`src/rtl/ps2_pkg.sv`:
```
// Shared PS/2 definitions: transmitter states, frame constants and common commands.
package ps2_pkg;

    typedef enum logic [2:0] {
        IDLE,
        INHIBIT,
        RTS,
        SEND,
        ACK,
        WAIT_IDLE
    } state_t;

    // Data bits per frame, and the device falling edge that clocks out the stop bit.
    localparam logic [3:0] PS2_NBITS = 4'd8;
    localparam logic [3:0] LAST_FALL = 4'd10;

    localparam logic [7:0] CMD_SET_LEDS = 8'hED;
    localparam logic [7:0] CMD_ENABLE   = 8'hF4;
    localparam logic [7:0] CMD_RESET    = 8'hFF;

    // PS/2 uses odd parity: the parity bit makes the total count of ones odd.
    function automatic logic odd_parity(input logic [7:0] d);
        return ~^d;
    endfunction

endpackage

```
`src/rtl/ps2_sync_edge.sv`:
```
// Two-flop synchroniser plus falling-edge detector for one PS/2 bus line.
module ps2_sync_edge (
    input  logic CLK,
    input  logic RST,
    input  logic line,
    output logic level,
    output logic fall
);

    logic meta;
    logic sync;
    logic prev;

    // Synchroniser chain and history flop; all reset high because an idle bus floats high.
    // NOTE: non-blocking assignments in clocked blocks so every flop samples pre-edge values.
    always_ff @(posedge CLK) begin
        if (RST) begin
            meta <= 1'b1;
            sync <= 1'b1;
            prev <= 1'b1;
        end else begin
            meta <= line;
            sync <= meta;
            prev <= sync;
        end
    end

    assign level = sync;
    assign fall  = prev & ~sync;

endmodule

```
`src/rtl/ps2_host_tx.sv`:
```
// Host-to-device PS/2 transmitter: inhibit, request-to-send, serialise one byte, check ACK.
module ps2_host_tx
    import ps2_pkg::*;
#(
    parameter int unsigned INHIBIT_CYCLES = 5000,
    parameter int unsigned TIMEOUT_CYCLES = 750000
) (
    input  logic       CLK,
    input  logic       RST,
    input  logic [7:0] TX_DATA,
    input  logic       TX_START,
    output logic       TX_READY,
    output logic       BUSY,
    output logic       TX_DONE,
    output logic       TX_ERR,
    input  logic       PS2_CLK_IN,
    input  logic       PS2_DATA_IN,
    output logic       PS2_CLK_OE,
    output logic       PS2_DATA_OE
);

    localparam int INH_W = $clog2(INHIBIT_CYCLES + 1);
    localparam int TMO_W = $clog2(TIMEOUT_CYCLES + 1);
    localparam logic [INH_W-1:0] INH_LAST = INH_W'(INHIBIT_CYCLES - 1);
    localparam logic [TMO_W-1:0] TMO_LAST = TMO_W'(TIMEOUT_CYCLES - 1);

    state_t           state_q, state_d;
    logic [7:0]       data_q, data_d;
    logic             parity_q, parity_d;
    logic             ok_q, ok_d;
    logic [3:0]       bit_idx_q, bit_idx_d;
    logic [INH_W-1:0] inh_q, inh_d;
    logic [TMO_W-1:0] tmo_q, tmo_d;
    logic             clk_oe_q, clk_oe_d;
    logic             data_oe_q, data_oe_d;
    logic             done_q, done_d;
    logic             err_q, err_d;

    logic clk_lvl, clk_fall;
    logic data_lvl, data_fall_unused;
    logic start_ok, watched, progress;

    ps2_sync_edge u_clk_sync (
        .CLK   (CLK),
        .RST   (RST),
        .line  (PS2_CLK_IN),
        .level (clk_lvl),
        .fall  (clk_fall)
    );

    ps2_sync_edge u_data_sync (
        .CLK   (CLK),
        .RST   (RST),
        .line  (PS2_DATA_IN),
        .level (data_lvl),
        .fall  (data_fall_unused)
    );

    assign start_ok = TX_START & TX_READY;
    // The watchdog runs only while waiting on the device; any device activity restarts it.
    assign watched  = (state_q == SEND) || (state_q == ACK) || (state_q == WAIT_IDLE);
    assign progress = clk_fall || ((state_q == WAIT_IDLE) && clk_lvl && data_lvl);

    // Next-state, bus-drive and completion logic.
    // NOTE: every signal gets a default first so no latch is inferred on untaken paths.
    always_comb begin
        state_d   = state_q;
        data_d    = data_q;
        parity_d  = parity_q;
        ok_d      = ok_q;
        bit_idx_d = bit_idx_q;
        inh_d     = '0;
        tmo_d     = '0;
        clk_oe_d  = clk_oe_q;
        data_oe_d = data_oe_q;
        done_d    = 1'b0;
        err_d     = 1'b0;

        if (watched) begin
            tmo_d = clk_fall ? '0 : tmo_q + 1'b1;
        end

        case (state_q)
            IDLE: begin
                clk_oe_d  = 1'b0;
                data_oe_d = 1'b0;
                if (start_ok) begin
                    data_d   = TX_DATA;
                    parity_d = odd_parity(TX_DATA);
                    clk_oe_d = 1'b1;
                    state_d  = INHIBIT;
                end
            end
            INHIBIT: begin
                if (inh_q == INH_LAST) begin
                    data_oe_d = 1'b1;
                    state_d   = RTS;
                end else begin
                    inh_d = inh_q + 1'b1;
                end
            end
            RTS: begin
                // Release the clock with data still low: this is the start bit.
                clk_oe_d  = 1'b0;
                bit_idx_d = '0;
                state_d   = SEND;
            end
            SEND: begin
                if (clk_fall) begin
                    bit_idx_d = bit_idx_q + 4'd1;
                    if (bit_idx_q < PS2_NBITS) begin
                        data_oe_d = ~data_q[bit_idx_q[2:0]];
                    end else if (bit_idx_q == PS2_NBITS) begin
                        data_oe_d = ~parity_q;
                    end else if (bit_idx_q == LAST_FALL - 4'd1) begin
                        data_oe_d = 1'b0;
                        state_d   = ACK;
                    end
                end
            end
            ACK: begin
                if (clk_fall) begin
                    ok_d    = ~data_lvl;
                    state_d = WAIT_IDLE;
                end
            end
            WAIT_IDLE: begin
                if (clk_lvl && data_lvl) begin
                    done_d  = ok_q;
                    err_d   = ~ok_q;
                    tmo_d   = '0;
                    state_d = IDLE;
                end
            end
            default: state_d = IDLE;
        endcase

        if (watched && !progress && (tmo_q == TMO_LAST)) begin
            clk_oe_d  = 1'b0;
            data_oe_d = 1'b0;
            done_d    = 1'b0;
            err_d     = 1'b1;
            tmo_d     = '0;
            state_d   = IDLE;
        end
    end

    // State, datapath and output registers.
    always_ff @(posedge CLK) begin
        if (RST) begin
            state_q   <= IDLE;
            data_q    <= '0;
            parity_q  <= 1'b0;
            ok_q      <= 1'b0;
            bit_idx_q <= '0;
            inh_q     <= '0;
            tmo_q     <= '0;
            clk_oe_q  <= 1'b0;
            data_oe_q <= 1'b0;
            done_q    <= 1'b0;
            err_q     <= 1'b0;
        end else begin
            state_q   <= state_d;
            data_q    <= data_d;
            parity_q  <= parity_d;
            ok_q      <= ok_d;
            bit_idx_q <= bit_idx_d;
            inh_q     <= inh_d;
            tmo_q     <= tmo_d;
            clk_oe_q  <= clk_oe_d;
            data_oe_q <= data_oe_d;
            done_q    <= done_d;
            err_q     <= err_d;
        end
    end

    // Ready is withheld during the completion pulse so a new request starts one cycle later.
    assign TX_READY    = (state_q == IDLE) && !done_q && !err_q;
    assign BUSY        = (state_q != IDLE);
    assign TX_DONE     = done_q;
    assign TX_ERR      = err_q;
    assign PS2_CLK_OE  = clk_oe_q;
    assign PS2_DATA_OE = data_oe_q;

endmodule

```
`config.mk`:
```
export PLATFORM = ihp-sg13g2
export DESIGN_NAME = ps2_host_tx
export DESIGN_NICKNAME = d
export VERILOG_FILES = /design/src/rtl/ps2_pkg.sv /design/src/rtl/ps2_sync_edge.sv /design/src/rtl/ps2_host_tx.sv
export SDC_FILE = /design/constraint.sdc
export NUM_CORES = 1
export LEC_CHECK = 0
export BUFFER_PORTS_ARGS = -buffer_cell sg13g2_buf_4
export CAP_MARGIN = 20
export CORE_MARGIN = 25
export CORE_UTILIZATION = 45
export DETAILED_ROUTE_END_ITERATION = 8
export PLACE_DENSITY = 0.65
export SYNTH_ARGS = -nofsm -noshare
export SYNTH_HDL_FRONTEND = slang
export SYNTH_HIERARCHICAL = 1
export SYNTH_SLANG_ARGS = --single-unit
export TNS_END_PERCENT = 10
```
`constraint.sdc`:
```
create_clock -name CLK -period 3.2 [get_ports CLK]
set_clock_uncertainty 0.05 [all_clocks]
set_input_delay 0.32 -clock CLK [delete_from_list [all_inputs] [get_ports CLK]]
set_output_delay 0.32 -clock CLK [all_outputs]
set_load 0.03 [all_outputs]
```
; Yosys cells after proc, flatten, opt, wreduce, memory -nomap -nowiden
; Index checks and enable logic that the tools add are counted.
[op_classes]
addsub = 3
magnitude_cmp = 2
eq_ne = 18
n_mux = 28
bitwise_logic = 10
n_reduce_logical = 27
[op_table]
columns = op, count
row1 = $mux W20, 4
row2 = $mux W3, 8
row3 = $add A20 B1 Y20 const B, 1
row4 = $eq A20 B20 Y1 const B, 1
row5 = $pmux W3 S6, 1
row6 = $add A13 B1 Y13 const B, 1
row7 = $eq A13 B13 Y1 const B, 1
row8 = $ne A2 B2 Y1 const B, 6
row9 = $mux W1, 10
row10 = $eq A4 B4 Y1 const B, 2
row11 = $not A1 Y1, 8
row12 = $pmux W4 S2, 1
row13 = $reduce_and A8 Y1, 1
row14 = $reduce_xnor A8 Y1, 1
row15 = $logic_and A1 B1 Y1, 7
row16 = $eq A3 B2 Y1 const B, 2
row17 = $eq A3 B3 Y1 const B, 2
row18 = $reduce_and A2 Y1, 3
row19 = $reduce_bool A3 Y1, 2
row20 = $add A4 B1 Y4 const B, 1
row21 = $lt A3 B4 Y1 const B, 1
row22 = $lt A4 B4 Y1 const B, 1
row23 = $mux W4, 1
row24 = $ne A2 B1 Y1 const B, 2
row25 = 14 further kinds, 20
[word_totals]
register_bits = 59
in_bits = 13
out_inout_bits = 6
elab_cells = 104

; Longest topological paths before layout
; Gate-level depths: netlist (run 1).
[logic_depth]
depth_word = 8
mapped_depth = 7
ltp_nobuf = 6

; Modules after synthesis
; Netlist (run 1), hierarchy kept.
[modules_own_cells]
columns = mod, instances, cells_per_inst, area_each_um2, seq_area_each_um2
row1 = ps2_host_tx, 1, 286, 5190.9, 2645.4
row2 = ps2_sync_edge, 2, 8, 190.5, 147.0

; Worst setup path after synthesis (run 1)
; No wires, ideal clock.
[synth_path]
kind = flip-flop to flip-flop
from = register tmo_q[0]
to = register tmo_q[18]
setup_time_ps = 120
arrival_time_ps = 1007
required_time_ps = 3030
path_slack_ps = 2023
path_stages_with_launch = 8
n_path_buf = 2
synth_period_minus_slack_ps = 1177
cell_sequence = dfrbpq_1 and4_1 buf_8 and4_1 buf_8 nand4_1 xor2_1 nor2_2
[synth_between]
elab_chain_cells = 5
elab_cells_between_ends = 8
cone_classes = 1 x add/sub / 1 x eq/ne / 4 x mux / 2 x reduce/logical
[synth_rtl]
columns = element, line_no
row1 = start: declaration, ps2_host_tx.sv:33  ; logic [TMO_W-1:0] tmo_q, tmo_d;
row2 = start signal: assignment, ps2_host_tx.sv:169  ; tmo_q <= tmo_d;
row3 = $add A20 B1 Y20, ps2_host_tx.sv:80  ; tmo_d = clk_fall ? '0 : tmo_q + 1'b1;
row4 = $mux W20, ps2_host_tx.sv:80
row5 = $mux W20, ps2_host_tx.sv:79  ; if (watched) begin
row6 = $mux W20, ps2_host_tx.sv:128  ; if (clk_lvl && data_lvl) begin
row7 = $mux W20, ps2_host_tx.sv:83  ; case (state_q)
; Several ways; a longest one is shown, not always the timed one.
; A chain may end at the register's enable or synchronous reset.

; Worst setup path in the final report (run 1)
[layout_path]
from = register state_q[1]
to = register tmo_q[15]
[layout_between]
elab_chain_cells = 8
elab_cells_between_ends = 15
cone_classes = 3 x eq/ne / 3 x mux / 9 x reduce/logical
[layout_rtl]
columns = element, line_no
row1 = start: declaration, ps2_host_tx.sv:27  ; state_t state_q, state_d;
row2 = start signal: assignment, ps2_host_tx.sv:163  ; state_q <= state_d;
row3 = $eq A3 B3 Y1, "ps2_host_tx.sv:61, ps2_host_tx.sv:62, ps2_host_tx.sv:83"
row4 = $logic_and A1 B1 Y1 (2 in series), ps2_host_tx.sv:62  ; assign progress = clk_fall || ((state_q == WAIT_IDLE) && clk_lvl && data_lvl);
row5 = $logic_or A1 B1 Y1, ps2_host_tx.sv:62
row6 = $logic_not A1 Y1, ps2_host_tx.sv:138  ; if (watched && !progress && (tmo_q == TMO_LAST)) begin
row7 = $logic_and A1 B1 Y1 (2 in series), ps2_host_tx.sv:138
row8 = $reduce_or A2 Y1 (no line), --
; Several ways; a longest one is shown, not always the timed one.

==> results.sh, run 1 <==
export IMPL_outcome="finished, violations left"
export IMPL_violations="max-fanout violations"
export IMPL_nFillCells=619
export IMPL_overflow=0
export IMPL_cts_resized_gates=0
export IMPL_grt_max_degree=17
export IMPL_drt_iter0_drc=111
export IMPL_postCtsSetupBuffers=0
export IMPL_place_hpwl_um=5633
export IMPL_placement_rows=28
export IMPL_wl_metal4_um=75
export IMPL_fin_cells=394
export IMPL_cts_tree="built"
export IMPL_max_freq_mhz=625.9
export IMPL_post_route_period_util_pct=49.92
export IMPL_tightestPinTransition_ns=0.3045
export IMPL_cts_buffers=17
export IMPL_grt_pass1_wl_um=12900
export IMPL_leakagePower_uw=0.3554
export IMPL_wirelength_um=7444
export IMPL_start_kind="register"
export IMPL_route_detailed_wl_per_inst_um=18.89
export IMPL_fin_tns_setup_ns=0
export IMPL_setup_ws_ns=1.602
export IMPL_place_port_buffers=18
export IMPL_clk_latency_ns=0.33
export IMPL_placed_cells=372
export IMPL_place_ws_ns=1.624
export IMPL_crit_required_ns=3.36
export IMPL_endpoint_kind="register"
export IMPL_start_util_pct=47.32
export IMPL_pin_count=19
export IMPL_die_area_sq_um=25790
export IMPL_relSlewSlack_pct=87.86
export IMPL_cts_root_buf="buf_4"
export IMPL_whs_ns=0.08817
export IMPL_final_max_slew_violation_count=0
export IMPL_cap_viol_max_count=0
export IMPL_grtUsageTotal_pct=4.335
export IMPL_path_class="register to register"
export IMPL_postRouteAntennaNets=0
export IMPL_drt_pass1_iter_count=4
export IMPL_diodes=0
export IMPL_core_region_area_sq_um=11630
export IMPL_hold_viol_final=0
export IMPL_vias=2074
export IMPL_power_per_cell_area_nw_per_um2=285.7
export IMPL_clk_pin_slew_ns=0.03
export IMPL_die_y_um=160.6
export IMPL_crit_arrival_ns=1.75
export IMPL_postLayoutCellArea_sq_um=6516
export IMPL_die_w_um=160.6
export IMPL_netlist_area_sq_um=5505
export IMPL_wl_metal3_um=3288
export IMPL_synthCells=299
export IMPL_cts_sinks=59
export IMPL_drc=0
export IMPL_ir_worst_vdd_v=0.003788
export IMPL_finalSetupViolations=0
export IMPL_hp_class="input port to register"
export IMPL_rsz0062_at_grt="false"
export IMPL_syn_area_per_cell_sq_um=18.41
export IMPL_finalNetCount=404
export IMPL_grt_antenna_before_repair=0
export IMPL_layout_drive_gt1_share_pct=12.69
export IMPL_cp_max_fo=8
export IMPL_ctsHoldBuffers=0
export IMPL_fanout_violations=1
export IMPL_viasPerCell=5.264
export IMPL_n_tap_cell=0
export IMPL_clock_path_buffers=2
export IMPL_grt_pass1_vias=2210
export IMPL_layout_min_cycle_time_ns=1.598
export IMPL_drt_metal2_wl_um=4078
export IMPL_cts_max_level=4
export IMPL_yosysWarnings=5
export IMPL_gp_congestion=0.4859
export IMPL_dpl_cell_area_sq_um=6096
export IMPL_areaGrowthSynthToFinish_pct=18.36
==> worst max-delay path: stages (launching register included) <==
cell and delay, ns:
dfrbpq_1 0.23, buf_1 0.17, nor2b_1 0.20, a22oi_1 0.12, or4_2 0.29, nand2_2 0.09, buf_1 0.24, nor2_2 0.08
==> layout make-up <==
| cell class | count | area [sq um] | area share, % |
|---|---|---|---|
| sequential | 59 | 2890 | 44.36 |
| inverter | 6 | 32.66 | 0.5013 |
| clock inverter | 5 | 27.22 | 0.4177 |
| multi-input combinational | 219 | 2404 | 36.90 |
| tie | 59 | 428.2 | 6.572 |
| clock buffer | 17 | 391.9 | 6.015 |
| timing repair buffer | 29 | 341.1 | 5.235 |
==> report_power, final <==
| part | total, uW | internal, uW | switching, uW |
|---|---|---|---|
| Combinational | 215 | 99.6 | 115 |
| Sequential | 1060 | 1040 | 17.7 |
| Clock | 588 | 380 | 207 |
| Total | 1860 | 1520 | 340 |
==> cells in the final DEF (no fill, tap or decap) <==
cell type / instances
and2_1: 18
xor2_1: 23
nand3b_1: 2
a21oi_1: 8
nand4_1: 8
buf_1: 11
nand2b_1: 5
or4_2: 1
a21o_1: 3
nor2b_2: 1
buf_8: 16
or2_1: 5
mux4_1: 2
tiehi: 59
nand2_1: 21
and3_1: 5
and4_1: 6
nor2_1: 32
nor4_1: 3
buf_4: 19
dfrbpq_1: 59
nand2_2: 1
nor2b_1: 5
a22oi_1: 2
xnor2_1: 16
nor2_2: 11
nand3_1: 16
a221oi_1: 2
mux2_1: 11
nor3_2: 1
o21ai_1: 5
nor3_1: 6
inv_1: 11
==> through the flow <==
step | util (%) | power [uW]
2_1_floorplan | - | 1222
3_3_place_gp | 52.40 | 1282
3_5_place_dp | 52.40 | 1282
4_1_cts | 56.00 | 1879
5_1_grt | 56.00 | 1939
6_report | 56.00 | 1862
==> state kept, by name (all words and copies together) (netlist names), 3 cells and up <==
name / flops
tmo_q: 20
inh_q: 13
data_q: 8
bit_idx_q: 4
state_q: 3
==> layer usage <==
layer	vias to the layer above	part of all wire, %	track usage [%]
Metal4	2	1.0	0
Metal3	20	44	6.965
Metal2	871	55	10.80
Metal1	1181	-	-
Metal5	-	0.013	0
==> final timing paths <==
check / startpoint / endpoint / slack, ns / cells past startpoint
worst max-delay path: state_q[1] / tmo_q[15] / 1.60 / 7
worst min-delay path: RST / bit_idx_q[1] / 0.09 / 2
worst max register to register: state_q[1] / tmo_q[15] / 1.60 / 7
worst min register to register: u_clk_sync/meta / u_clk_sync/level / 0.24 / 1
Note: power is estimated with default switching activity, not from simulation.
==> inputs of run 2 (changes only) <==
Settings changed: PLACE_DENSITY 0.65 to 0.67.
Clock period 3.2 ns to 1.3 ns, I/O delays scaled along.
==> run 2 against run 1 <==
The run still ends with max-fanout violations unresolved. Design area increased by 5.4%. Via count increased by 6.7%. Die area unchanged. Core utilization increased by 3.0 points. Global-route usage increased by 0.29 points. Critical path type unchanged.
==> results.sh, run 2 (same netlist as run 1, synthesis figures left out) <==
export IMPL_viasPerCell=5.257
export IMPL_largestRegisters="tmo_q x20, inh_q x13, data_q x8"
export IMPL_route_detailed_wl_per_inst_um=19.27
export IMPL_fin_tns_setup_ns=0
export IMPL_core_region_area_sq_um=11630
export IMPL_mostFrequentLayoutCells="tiehi (59), dfrbpq_1 (58), nor2_1 (32)"
export IMPL_violations="max-fanout violations"
export IMPL_path_class="register to register"
export IMPL_finalSetupViolations=0
export IMPL_outcome="finished, violations left"
export IMPL_max_freq_mhz=826.0
export IMPL_die_w_um=160.6
export IMPL_grt_antenna_before_repair=0
export IMPL_relSlewSlack_pct=90.80
export IMPL_leakagePower_uw=0.3361
export IMPL_placement_rows=28
export IMPL_grt_max_degree=17
export IMPL_clk_latency_ns=0.33
export IMPL_endpoint_kind="register"
export IMPL_multiInputGateArea_sq_um=2435
export IMPL_die_y_um=160.6
export IMPL_place_ws_ns=0.04888
export IMPL_power_per_cell_area_nw_per_um2=678.4
export IMPL_final_common_cell="tiehi"
export IMPL_drc=0
export IMPL_n_tap_cell=0
export IMPL_areaGrowthSynthToFinish_pct=24.72
export IMPL_grtUsageTotal_pct=4.621
export IMPL_largest_register="tmo_q"
export IMPL_placed_cells=387
export IMPL_crit_arrival_ns=1.38
export IMPL_post_route_period_util_pct=93.13
export IMPL_utilization_pct=59.01
export IMPL_diodes=0
export IMPL_cp_slowest_cell="or4_2"
export IMPL_cts_buffers=17
export IMPL_wl_metal3_um=3567
export IMPL_finalNetCount=431
export IMPL_fanout_violations=1
export IMPL_nFillCells=611
export IMPL_setup_ws_ns=0.08933
export IMPL_grt_pass1_vias=2333
export IMPL_drt_metal2_wl_um=4434
export IMPL_layout_drive_gt1_share_pct=14.73
export IMPL_wl_metal4_um=110
export IMPL_start_util_pct=47.32
export IMPL_cts_max_level=4
export IMPL_final_max_slew_violation_count=0
export IMPL_cp_max_fo=8
export IMPL_slowest_delay_ns=0.26
export IMPL_cap_viol_max_count=0
export IMPL_vias=2213
export IMPL_fin_cells=421
export IMPL_wirelength_um=8112
export IMPL_layout_min_cycle_time_ns=1.211
export IMPL_place_port_buffers=18
export IMPL_hold_viol_final=0
export IMPL_start_kind="register"
export IMPL_drt_iter0_drc=100
export IMPL_cts_root_buf="buf_4"
export IMPL_final_seq_area_sq_um=2892
export IMPL_cp_cell_sequence="and4_1 > nand4_1 > or4_2 > nand2_2 > buf_8 > nor2_1"
export IMPL_whs_ns=0.01743
export IMPL_crit_required_ns=1.47
export IMPL_pin_count=19
export IMPL_largest_reg_flops=20
export IMPL_overflow=0
export IMPL_cts_tree="built"
export IMPL_ir_worst_vdd_v=0.007988
export IMPL_clock_path_buffers=2
export IMPL_drt_pass1_iter_count=4
export IMPL_gp_congestion=0.4796
export IMPL_clk_pin_slew_ns=0.03
export IMPL_grt_pass1_wl_um=13490
export IMPL_die_area_sq_um=25790
export IMPL_hp_class="input port to register"
export IMPL_tightestPinTransition_ns=0.2307
export IMPL_cts_sinks=59
export IMPL_postRouteAntennaNets=0
export IMPL_place_hpwl_um=6156
-- run 2: cell count changes in the layout (fill, tap and decap cells not counted), moves of 2 or more --
cell,previous run,this run
buf_2,0,2
nor4_1,3,1
buf_8,16,19
nor4_2,0,2
buf_1,11,25
buf_4,19,21
dlygate4sd3_1,0,6
-- run 2: path summary, 6_finish.rpt --
kind / depth (start not counted) / end / from / slack, ns
setup / recovery: 6 / tmo_q[4] / tmo_q[1] / 0.09
hold / removal: 3 / data_q[6] / TX_DATA[6] / 0.02
setup reg to reg: 6 / tmo_q[4] / tmo_q[1] / 0.09
hold reg to reg: 1 / u_clk_sync/level / u_clk_sync/meta / 0.24
-- run 2: power breakdown --
part | internal, uW | total [uW] | switching [uW]
Sequential | 2560 | 2610 | 44.4
Clock | 937 | 1450 | 517
Combinational | 297 | 596 | 299
-- run 2: layer usage --
layer | track usage, % | part of all wire (%) | up-vias
Metal1 | - | - | 1241
Metal2 | 11.47 | 55 | 952
Metal3 | 7.449 | 44 | 20
Metal4 | 0 | 1.4 | 0
Metal5 | 0 | 0 | -
-- run 2: through the flow --
stage | total power (uW) | instance area, sq um
floorplan | 3007 | 5911
global placement | 3195 | 6247
finish | 4657 | 6866
detailed placement | 3204 | 6247
global route | 4846 | 6866
CTS | 4679 | 6717
-- run 2: critical path: cells and delay by family, from the launching register on --
kind / cells / cell delay (ns)
and+or+nand+nor: 5 / 0.72
DFF: 1 / 0.21
buffers and inverters: 1 / 0.11
-- run 2: final cells by class --
cell class / instances / area share [%]
Clock inverter: 5 / 0.3964
Timing Repair Buffer: 56 / 9.593
Inverter: 6 / 0.4757
Clock buffer: 17 / 5.708
Sequential cell: 59 / 42.12
Tie cell: 59 / 6.237
Multi-Input combinational cell: 219 / 35.47
-- run 2: timing repair --
action / in CTS / in global routing
hold endpoints to repair: 6 / 3
gates resized for setup: 1 / 10
setup endpoints to repair: 1 / 28
hold buffers: 3 / 3
setup buffers: 0 / 6
pin swaps: 0 / 3
==> inputs of run 3 (changes only) <==
Settings changed: RECOVER_POWER set to 50.
==> run 3 against run 2 <==
The flow still finishes with violations (max-fanout violations). Clock power about the same. Highest routed layer unchanged. Via count about the same. Sequential power hardly changed. Fmax hardly changed. Core utilization shrank 0.36 points. Global-route usage unchanged. Combinational power down 3%. Count of clock-buffer cells in the layout is the same. Cell count is the same. Sequential share of layout area rose by 0.26 points. Setup slack is essentially flat. Routed wire length about the same.
==> results.sh, run 3 (same netlist as run 1, synthesis figures left out) <==
export IMPL_outcome="finished, violations left"
export IMPL_violations="max-fanout violations"
export IMPL_r2r_end="tmo_q[4]"
export IMPL_cts_sinks=59
export IMPL_ir_worst_vdd_v=0.007989
export IMPL_drt_iter0_drc=118
export IMPL_diodes=0
export IMPL_clk_latency_ns=0.33
export IMPL_cts_tree="built"
export IMPL_top_layer_used="Metal4"
export IMPL_leakagePower_uw=0.3370
export IMPL_path_class="register to register"
export IMPL_crit_required_ns=1.47
export IMPL_power_uw=4643
export IMPL_start_kind="register"
export IMPL_gp_congestion=0.4796
export IMPL_drc=0
export IMPL_start_util_pct=47.32
export IMPL_dpl_cell_area_sq_um=6247
export IMPL_vias=2211
export IMPL_whs_path_depth=3
export IMPL_whs_ns=0.01695
export IMPL_layout_min_cycle_time_ns=1.210
export IMPL_cts_buffers=17
export IMPL_grt_pass1_vias=2333
export IMPL_layout_drive_gt1_share_pct=13.54
export IMPL_slowest_delay_ns=0.26
export IMPL_die_area_sq_um=25790
export IMPL_cap_viol_max_count=0
export IMPL_r2r_setup_slack_ns=0.09
export IMPL_tightestPinTransition_ns=0.2372
export IMPL_final_common_cell="tiehi"
export IMPL_cts_root_buf="buf_4"
export IMPL_core_region_area_sq_um=11630
export IMPL_placement_rows=28
export IMPL_crit_arrival_ns=1.38
export IMPL_largestRegisters="tmo_q x20, inh_q x13, data_q x8"
export IMPL_areaGrowthSynthToFinish_pct=23.96
export IMPL_grtUsageTotal_pct=4.621
export IMPL_viasPerCell=5.252
export IMPL_place_hpwl_um=6156
export IMPL_postRouteAntennaNets=0
export IMPL_grt_max_degree=17
export IMPL_grt_antenna_before_repair=0
export IMPL_final_max_slew_violation_count=0
export IMPL_cp_max_fo=8
export IMPL_mostFrequentLayoutCells="tiehi (59), dfrbpq_1 (58), nor2_1 (32)"
export IMPL_endpoint_kind="register"
export IMPL_min_to="data_q[4]"
export IMPL_cp_cell_sequence="and4_1 > nand4_1 > or4_2 > nand2_2 > buf_8 > nor2_1"
export IMPL_cp_slowest_cell="or4_2"
export IMPL_post_route_period_util_pct=93.11
export IMPL_route_detailed_wl_per_inst_um=19.27
export IMPL_clk_pin_slew_ns=0.03
export IMPL_power_per_cell_area_nw_per_um2=680.4
export IMPL_largest_reg_flops=20
export IMPL_fanout_violations=1
export IMPL_hp_class="input port to register"
export IMPL_wl_metal3_um=3547
export IMPL_wl_metal4_um=120
export IMPL_finalSetupViolations=0
export IMPL_relSlewSlack_pct=90.54
export IMPL_max_freq_mhz=826.1
export IMPL_drt_metal2_wl_um=4446
export IMPL_hold_viol_final=0
export IMPL_postLayoutCellArea_sq_um=6824
export IMPL_path_delay_family="simple AND/OR/NAND/NOR gates"
export IMPL_grt_pass1_wl_um=13490
export IMPL_wirelength_um=8114
export IMPL_drt_pass1_iter_count=4
export IMPL_nFillCells=617
export IMPL_crit_buf_inv=1
export IMPL_pin_count=19
export IMPL_hp_start="TX_DATA[4]"
export IMPL_r2r_start="tmo_q[1]"
export IMPL_clock_path_buffers=2
export IMPL_fin_tns_setup_ns=0
export IMPL_die_w_um=160.6
export IMPL_die_y_um=160.6
export IMPL_finalNetCount=431
export IMPL_rr_worst_depth=6
export IMPL_place_port_buffers=18
export IMPL_largest_register="tmo_q"
export IMPL_cts_max_level=4
export IMPL_overflow=0
export IMPL_n_tap_cell=0
-- run 3: cell types whose count changed in the layout (fill, tap and decap cells not counted) --
cell,change
buf_1,+5
buf_4,-6
buf_2,+1
-- run 3: worst max-delay path by stage --
stage                endpoint  slack, ns  cells past startpoint        from
floorplan           tmo_q[18]       0.12                      7    tmo_q[0]
global placement     inh_q[1]       0.09                      6    inh_q[0]
detailed placement   tmo_q[9]       0.05                      6    tmo_q[6]
CTS                  TX_READY      0.006                      5  state_q[1]
global route        tmo_q[11]     -0.002                      6    tmo_q[1]
finish               tmo_q[4]       0.09                      6    tmo_q[1]
-- run 3: final cells by class --
class	count	area (sq um)	area share (%)
clock buffer	17	391.9	5.743
clock inverter	5	27.22	0.3988
inverter	6	32.66	0.4786
multi-input combinational	219	2435	35.68
sequential	59	2892	42.38
tie	59	428.2	6.275
timing repair buffer	56	616.9	9.040
-- run 3: tightest hold or removal path: cells and delay by family --
kind	cells	cell delay (ns)
and+or+nand+nor	1	0.07
muxes	1	0.11
buffers and inverters	1	0.06
-- run 3: metal layers --
metal / global-route usage, % / up-vias
Metal3: 7.449 / 22
Metal1: - / 1241
Metal5: 0 / -
Metal2: 11.47 / 948
Metal4: 0 / 0
-- run 3: stage by stage --
step | worst slack, ns | util, % | cells
6_report | 0.08952 | 58.66 | 421
5_1_grt | -0.002106 | 58.66 | 421
4_1_cts | 0.006075 | 57.74 | 412
3_5_place_dp | 0.04888 | 53.70 | 387
3_3_place_gp | 0.09391 | 53.70 | 387
2_1_floorplan | 0.1233 | - | 355
-- run 3: power breakdown --
part | internal (uW) | switching [uW] | total (uW)
combinational | 282 | 299 | 581
sequential | 2560 | 43.6 | 2610
clock | 937 | 518 | 1450
total | 3780 | 860 | 4640
-- run 3: timing repair --
action,CTS,global route
pin swaps,0,3
gates resized for setup,1,10
setup buffers,0,6
endpoints found under the hold margin,6,3
hold buffers,3,3
endpoints found under the setup margin,1,28
